## src/rtl/alu_ctrl_pkg.sv

```systemverilog
// Shared definitions for the ALU command controller: default widths,
// frame command codes and the controller state encoding.
package alu_ctrl_pkg;

  localparam int DATA_WIDTH_DEF   = 8;
  localparam int FUN_WIDTH_DEF    = 4;
  localparam int RESP_TIMEOUT_DEF = 4;

  localparam logic [7:0] CMD_ALU_OPS  = 8'hCC;
  localparam logic [7:0] CMD_ALU_NOOP = 8'hDD;

  typedef enum logic [2:0] {
    ST_IDLE,
    ST_GET_A,
    ST_GET_B,
    ST_GET_FUN,
    ST_EXEC,
    ST_WAIT_RES,
    ST_SEND_LO,
    ST_SEND_HI
  } ctrl_state_t;

endpackage

```

## src/rtl/alu_cmd_ctrl.sv

```systemverilog
// Parses RX command frames, fires one ALU operation, waits (bounded) for the
// registered result and returns it low byte first over the TX valid/busy link.
//
// state       | meaning
// ST_IDLE     | waiting for a command byte
// ST_GET_A    | waiting for operand A
// ST_GET_B    | waiting for operand B
// ST_GET_FUN  | waiting for the function byte
// ST_EXEC     | ALU_EN high for this single cycle
// ST_WAIT_RES | waiting for ALU_valid, bounded by the timeout counter
// ST_SEND_LO  | offering result low byte
// ST_SEND_HI  | offering result high byte
module alu_cmd_ctrl
  import alu_ctrl_pkg::*;
#(
  parameter int DATA_WIDTH   = DATA_WIDTH_DEF,
  parameter int OUT_WIDTH    = 2*DATA_WIDTH,
  parameter int FUN_WIDTH    = FUN_WIDTH_DEF,
  parameter int RESP_TIMEOUT = RESP_TIMEOUT_DEF
) (
  input  logic                  CLK,
  input  logic                  Reset,
  input  logic [DATA_WIDTH-1:0] RX_data,
  input  logic                  RX_valid,
  output logic                  ALU_EN,
  output logic [DATA_WIDTH-1:0] ALU_A,
  output logic [DATA_WIDTH-1:0] ALU_B,
  output logic [FUN_WIDTH-1:0]  ALU_FUN,
  input  logic [OUT_WIDTH-1:0]  ALU_out,
  input  logic                  ALU_valid,
  output logic [DATA_WIDTH-1:0] TX_data,
  output logic                  TX_valid,
  input  logic                  TX_busy,
  output logic                  cmd_err
);

  localparam int CNT_W = $clog2(RESP_TIMEOUT + 1);

  ctrl_state_t           state, state_nxt;
  logic [DATA_WIDTH-1:0] reg_a, reg_b;
  logic [FUN_WIDTH-1:0]  reg_fun;
  logic [OUT_WIDTH-1:0]  res;
  logic [CNT_W-1:0]      tmo_cnt;
  logic                  ld_a, ld_b, ld_fun, ld_res, err;
  logic                  is_ops, is_noop;

  assign is_ops  = (RX_data == DATA_WIDTH'(CMD_ALU_OPS));
  assign is_noop = (RX_data == DATA_WIDTH'(CMD_ALU_NOOP));

  always_ff @(posedge CLK or posedge Reset) begin
    if (Reset) begin
      state   <= ST_IDLE;
      reg_a   <= '0;
      reg_b   <= '0;
      reg_fun <= '0;
      res     <= '0;
      tmo_cnt <= '0;
    end else begin
      state <= state_nxt;
      if (ld_a)   reg_a   <= RX_data;
      if (ld_b)   reg_b   <= RX_data;
      if (ld_fun) reg_fun <= RX_data[FUN_WIDTH-1:0];
      if (ld_res) res     <= ALU_out;
      // Down-counter loaded while in EXEC so WAIT_RES starts from a full budget.
      if (state == ST_EXEC)
        tmo_cnt <= CNT_W'(RESP_TIMEOUT - 1);
      else if (state == ST_WAIT_RES && tmo_cnt != '0)
        tmo_cnt <= tmo_cnt - 1'b1;
    end
  end

  always_comb begin
    state_nxt = state;
    ld_a      = 1'b0;
    ld_b      = 1'b0;
    ld_fun    = 1'b0;
    ld_res    = 1'b0;
    err       = 1'b0;
    ALU_EN    = 1'b0;
    TX_valid  = 1'b0;
    case (state)
      ST_IDLE: begin
        if (RX_valid) begin
          if (is_ops)       state_nxt = ST_GET_A;
          else if (is_noop) state_nxt = ST_GET_FUN;
          else              err       = 1'b1;
        end
      end
      ST_GET_A: begin
        if (RX_valid) begin
          ld_a      = 1'b1;
          state_nxt = ST_GET_B;
        end
      end
      ST_GET_B: begin
        if (RX_valid) begin
          ld_b      = 1'b1;
          state_nxt = ST_GET_FUN;
        end
      end
      ST_GET_FUN: begin
        if (RX_valid) begin
          ld_fun    = 1'b1;
          state_nxt = ST_EXEC;
        end
      end
      ST_EXEC: begin
        ALU_EN    = 1'b1;
        err       = RX_valid;
        state_nxt = ST_WAIT_RES;
      end
      ST_WAIT_RES: begin
        err = RX_valid;
        if (ALU_valid) begin
          ld_res    = 1'b1;
          state_nxt = ST_SEND_LO;
        end else if (tmo_cnt == '0) begin
          err       = 1'b1;
          state_nxt = ST_IDLE;
        end
      end
      ST_SEND_LO: begin
        TX_valid = 1'b1;
        err      = RX_valid;
        if (!TX_busy) state_nxt = ST_SEND_HI;
      end
      ST_SEND_HI: begin
        TX_valid = 1'b1;
        err      = RX_valid;
        if (!TX_busy) state_nxt = ST_IDLE;
      end
      default: state_nxt = ST_IDLE;
    endcase
  end

  // Gated so an RX strobe during reset cannot leak an error pulse.
  assign cmd_err = err & ~Reset;

  assign ALU_A   = reg_a;
  assign ALU_B   = reg_b;
  assign ALU_FUN = reg_fun;
  assign TX_data = (state == ST_SEND_HI) ? res[OUT_WIDTH-1:DATA_WIDTH]
                                         : res[DATA_WIDTH-1:0];

endmodule

```

## config.mk

```make
export PLATFORM = ihp-sg13g2
export DESIGN_NAME = alu_cmd_ctrl
export DESIGN_NICKNAME = d
export VERILOG_FILES = /design/src/rtl/alu_ctrl_pkg.sv /design/src/rtl/alu_cmd_ctrl.sv
export SDC_FILE = /design/constraint.sdc
export NUM_CORES = 1
export LEC_CHECK = 0
export ABC_AREA = 0
export BUFFER_PORTS_ARGS = -buffer_cell sg13g2_buf_2
export CAP_MARGIN = 20
export CELL_PAD_IN_SITES_DETAIL_PLACEMENT = 1
export CELL_PAD_IN_SITES_GLOBAL_PLACEMENT = 2
export CORE_MARGIN = 22
export CORE_UTILIZATION = 39
export DETAILED_ROUTE_END_ITERATION = 10
export GPL_TIMING_DRIVEN = 0
export PLACE_DENSITY = 0.88
export SLEW_MARGIN = 30
export SYNTH_ARGS = -nofsm -noshare
export SYNTH_HDL_FRONTEND = slang
export SYNTH_SLANG_ARGS = --single-unit
```

## constraint.sdc

```tcl
create_clock -name CLK -period 2 [get_ports CLK]
set_clock_uncertainty 0.15 [all_clocks]
set_input_delay 0 -clock CLK [delete_from_list [all_inputs] [get_ports CLK]]
set_output_delay 0 -clock CLK [all_outputs]
set_load 0.02 [all_outputs]
```

==> impl_metrics.yaml, run 1 <==
synth:
  synth.most_common_cell: "mux2_1"
  netlist_area_sq_um: 3530
  ys_types: 27
  synth_nets: 174
  yosysTopAreaCell: "dfrbpq_1"
  synth_top_area_frac: 0.584
  ys_ff_latch: 42
  syn_inst: 145
  yosysSeqAreaShare: 0.584
  synth_commonest_cells: "mux2_1 (44), dfrbpq_1 (42), o21ai_1 (6)"
  synth_ff_type: "dfrbpq_1"
  yosys_warnings: 1
  syn_area_per_cell_sq_um: 24.3
  yosys-top-cells-area: "dfrbpq_1 (58%), mux2_1 (23%), buf_8 (2.0%)"
power_and_ir_drop:
  powerDensity_nw_per_um2: 696
  ir_drop_uv: 4510
  leakage_nw: 255
place:
  gp_congestion: 0.526
  io_buffers: 59
  pre_cts_ws_ns: 0.315
  dp_hpwl_microns: 5570
setup_path:
  start_kind: "flop"
  path_max_fanout: 8
  cp_cell_sequence: "buf_16 > buf_1 > inv_1 > a221oi_1 > nand3_1 > dlygate4sd3_1 > a21o_1"
  cp_slowest_stage_delay_ns: 0.39
  critPathKind: "reg2reg"
  slowest_stage: "dlygate4sd3_1"
  arrival_ns: 1.73
  crit_required_ns: 1.97
  crit_path_end_kind: "flop"
cells_and_area:
  nFillCells: 530
  drive_gt1_frac: 0.314
  finalNetCount: 283
  diodes: 0
  ff_latch_area_sq_um: 2060
  area_growth_pct: 35.0
  multi_input_area_sq_um: 1300
sta:
  tightest_slew_ns: 0.385
  fin_crit_ns: 1.76
  report.final.slew_viol_count: 0
  setup_viol: 0
  relSlewSlack: 0.847
  fmax_mhz: 568
  rsz0062_at_grt: "no"
  fin_crit_sh: 0.881
  setup_slack_ns: 0.238
  hold_viol_final: 0
  drv_fanout: 0
  fin_tns_setup_ns: 0
grt:
  grt_pass1_vias: 1650
  grt-ovfl-total: 0
  grt_max_degree: 9
  grt_pass1_wl_microns: 11400
  track_usage: 0.0541
  antenna_found_initial: 0
drt:
  viasPerCell: 5.66
  vias: 1459
  post_drt_wl_per_cell_microns: 28.1
  dr.first_iter.drc_count: 84
  wirelength_microns: 7250
  drtPass1Iterations: 4
  antenna_left: 0
  drc: 0
clock_network:
  ctsResizeCount: 0
  cts_sinks: 42
  htreeDepth: 3
  clk_path_buf_depth: 2
  numCtsBuffers: 9
  cts_tree: "built"
  ctsRootBufferMaster: "buf_4"
  clk_latency_ns: 0.23
  cts_setup_buffers: 0
  clkSlewWorstSetupHoldPaths_ns: 0.04
floorplan:
  num_rows: 24
  io_pins: 60
  well_tap_count: 0
  initial_core_util: 0.411
  dieArea_sq_um: 19300
  die_h_microns: 139
  coreArea_sq_um: 8580
  fp.dieW_microns: 139
job:
  max_cap_violations: 0
worst_hold_path:
  hold_path.class: "in2async"
status:
  status: "finished, final reports clean"
-- metal layers --
layer   vias to the layer above  global-route usage  wire length (microns)
Metal3                        9              0.0808                   3090
Metal5                        -                   0                      0
Metal1                      777                   -                      -
Metal2                      673               0.143                   4130
Metal4                        0                   0                     34
-- cell families (layout without fill, tap and decap cells) --
logic type             count (synthesis)  after routing  synth area share
buffers and inverters                 11            124            0.0484
AND/OR/NAND/NOR                       30             30            0.0834
multiplexers                          45             45             0.232
XOR/XNOR                               1              1           0.00412
flip-flops                            42             42             0.584
AO/OA/AOI/OAI                         16             16            0.0484
-- sequential cells by signal (all words and copies together) (netlist names) --
signal   flops
ALU_A        8
state        3
ALU_FUN      4
res         16
tmo_cnt      3
ALU_B        8
-- stage by stage --
stage	total power [mW]	util	instance area (sq um)	std cells	hold WS, ns
finish	3.31	0.555	4760	258	0.0466
global route	3.48	0.555	4760	258	0.0622
CTS	3.35	0.555	4760	258	0.0431
detailed placement	2.94	0.483	4140	215	0.0400
global placement	2.90	0.473	4060	204	0.0401
floorplan	2.53	-	3530	145	-0.0919
-- layout by cell type (no fill, tap or decap), types with 3 or more instances in the layout --
cell and count:
a21o_1 4, o21ai_1 6, dlygate4sd3_1 28, buf_4 10, buf_2 59, buf_1 12, buf_8 3, nand2_2 3
nor2_1 5, a21oi_1 4, nor2b_1 4, nor3_1 4, inv_1 10, mux2_1 44, nand3_1 4, dfrbpq_1 42
-- layout make-up --
type,count,area share
Buffer,6,0.0290
Clock buffer,9,0.0274
Clock inverter,6,0.00686
Inverter,5,0.00686
Multi-Input combinational cell,92,0.272
Sequential cell,42,0.432
Timing Repair Buffer,98,0.225
-- worst max-delay path, delay by kind of cell, from the launching register on --
| family | cells | cell delay (ns) |
|---|---|---|
| AO/OA/AOI/OAI | 2 | 0.34 |
| buffers and inverters | 4 | 0.82 |
| flip-flops | 1 | 0.22 |
| AND/OR/NAND/NOR | 1 | 0.12 |
-- timing repair --
item                       in CTS  in global routing
hold buffers                   28                  0
hold endpoints to repair       39                  0
setup endpoints to repair       0                  0
-- report_power, final --
| group | total [mW] | internal [mW] | switching (mW) |
|---|---|---|---|
| sequential | 1.81 | 1.68 | 0.127 |
| clock | 0.366 | 0.174 | 0.192 |
| combinational | 1.14 | 0.607 | 0.534 |
| total | 3.31 | 2.46 | 0.852 |
-- worst paths after layout --
check                            from          to  slack [ns]  depth (start not counted)
hold / removal                  Reset    state[1]        0.05                          3
setup / recovery             state[2]    state[2]        0.24                          7
setup reg to reg             state[2]    state[2]        0.24                          7
max in group asynchronous       Reset    ALU_A[2]        1.34                          4
hold reg to reg            tmo_cnt[2]  tmo_cnt[2]        0.15                          1
min in group CLK                Reset     cmd_err        0.05                          3
Power figures use the tool's default switching activity.
==> run 2, diff against run 1 <==
--- a/config.mk
+++ b/config.mk
@@ -11,10 +11,10 @@
 export CELL_PAD_IN_SITES_DETAIL_PLACEMENT = 1
 export CELL_PAD_IN_SITES_GLOBAL_PLACEMENT = 2
 export CORE_MARGIN = 22
-export CORE_UTILIZATION = 39
+export CORE_UTILIZATION = 37
 export DETAILED_ROUTE_END_ITERATION = 10
 export GPL_TIMING_DRIVEN = 0
-export PLACE_DENSITY = 0.88
+export PLACE_DENSITY = 0.85
 export SLEW_MARGIN = 30
 export SYNTH_ARGS = -nofsm -noshare
 export SYNTH_HDL_FRONTEND = slang
==> constraint.sdc (replaced) <==
create_clock -name CLK -period 1.7 [get_ports CLK]
set_clock_uncertainty 0.15 [all_clocks]
set_input_delay 0 -clock CLK [delete_from_list [all_inputs] [get_ports CLK]]
set_output_delay 0 -clock CLK [all_outputs]
set_load 0.02 [all_outputs]
==> impl_metrics.yaml, run 2 (synthesis gave the netlist of run 1 again) <==
floorplan:
  dieArea_sq_um: 20100
  fp.dieW_microns: 142
  initial_core_util: 0.383
  well_tap_count: 0
  num_rows: 25
  die_h_microns: 142
  io_pins: 60
  coreArea_sq_um: 9210
grt:
  antenna_found_initial: 0
  grt_pass1_vias: 1685
  grt_max_degree: 9
  grt_pass1_wl_microns: 11900
  track_usage: 0.0555
  grt-ovfl-total: 0
place:
  gp_congestion: 0.512
  dp_hpwl_microns: 5770
  dp_cells: 215
  place_area_sq_um: 4140
  io_buffers: 59
setup_path:
  start_kind: "flop"
  r2r_slack_ns: 0.16
  crit_start: "state[2]"
  crit_path_end_kind: "flop"
  path_max_fanout: 8
  r2r-end: "res[7]"
  crit_required_ns: 1.66
  critPathKind: "reg2reg"
  r2r_start: "state[2]"
  reg2reg_depth: 7
  arrival_ns: 1.50
clock_network:
  ctsResizeCount: 0
  clk_latency_ns: 0.22
  cts_sinks: 42
  clk_path_buf_depth: 2
  clkSlewWorstSetupHoldPaths_ns: 0.05
  htreeDepth: 3
  ctsRootBufferMaster: "buf_4"
  numCtsBuffers: 9
  cts_tree: "built"
cells_and_area:
  largest_reg_flops: 16
  final_cells: 258
  final_common_cell: "buf_2"
  most-common-layout-cells: "buf_2 (59), mux2_1 (44), dfrbpq_1 (42)"
  diodes: 0
  finalNetCount: 283
  final_core_util: 0.516
  area_growth_pct: 34.8
  drive_gt1_frac: 0.314
  nFillCells: 585
  finish.instance_area_sq_um: 4750
  top_register: "res"
power_and_ir_drop:
  ir_drop_uv: 4130
  powerDensity_nw_per_um2: 824
  leakage_nw: 293
  power.total_mw: 3.91
sta:
  drv_fanout: 0
  fmax_mhz: 648
  report.final.slew_viol_count: 0
  setup_viol: 0
  timing.hold.ws_ns: 0.0366
  hold_viol_final: 0
  rsz0062_at_grt: "no"
  fin_crit_sh: 0.907
  fin_crit_ns: 1.54
  tightest_slew_ns: 0.381
  relSlewSlack: 0.848
drt:
  post_drt_wl_per_cell_microns: 30.6
  antenna_left: 0
  wirelength_microns: 7900
  drc: 0
  vias: 1434
  drtPass1Iterations: 4
  dr.first_iter.drc_count: 73
  viasPerCell: 5.56
worst_hold_path:
  holdPathStages: 3
  holdPathEnd: "cmd_err"
  hold_path.class: "in2out"
  hold_start: "Reset"
status:
  status: "finished, final reports clean"
job:
  max_cap_violations: 0
run 2: how the worst max path moves through the flow:
stage / to / cells after the start
floorplan: ALU_A[0] / 1
global placement: res[12] / 2
detailed placement: res[9] / 7
CTS: res[9] / 7
global route: res[9] / 7
finish: res[7] / 7
run 2: where the power goes:
part | switching (mW) | internal [mW]
sequential | 0.159 | 1.98
clock | 0.228 | 0.205
combinational | 0.640 | 0.706
run 2: cell type report:
class | count | area, sq um | area share
buffer | 6 | 138 | 0.0290
clock buffer | 9 | 131 | 0.0275
clock inverter | 6 | 32.7 | 0.00687
inverter | 5 | 32.7 | 0.00687
multi-input combinational | 92 | 1300 | 0.273
sequential | 42 | 2060 | 0.433
timing repair buffer | 98 | 1060 | 0.224
run 2: routing by layer:
metal | wire length, microns | vias to the layer above | track usage
Metal1 | - | 774 | -
Metal2 | 4680 | 647 | 0.152
Metal3 | 3070 | 13 | 0.0765
Metal4 | 149 | 0 | 0.00355
Metal5 | 0 | - | 0
run 2: what timing repair did:
action,CTS,global route
setup buffers,1,0
endpoints found under the setup margin,8,0
hold buffers,27,0
endpoints found under the hold margin,39,0
run 2: stage by stage:
stage,setup slack (ns),setup TNS [ns]
after floorplan,0.610,0
after global placement,0.215,0
after detailed placement,-0.000407,-0.000407
after CTS,0.145,0
after global routing,0.0805,0
final,0.158,0
run 2: critical path, stage by stage (launching register included):
cell and delay, ns:
dfrbpq_1 0.22, buf_16 0.09, buf_1 0.17, nand2_2 0.12
nor2_2 0.13, buf_8 0.11, buf_1 0.22, mux2_1 0.22
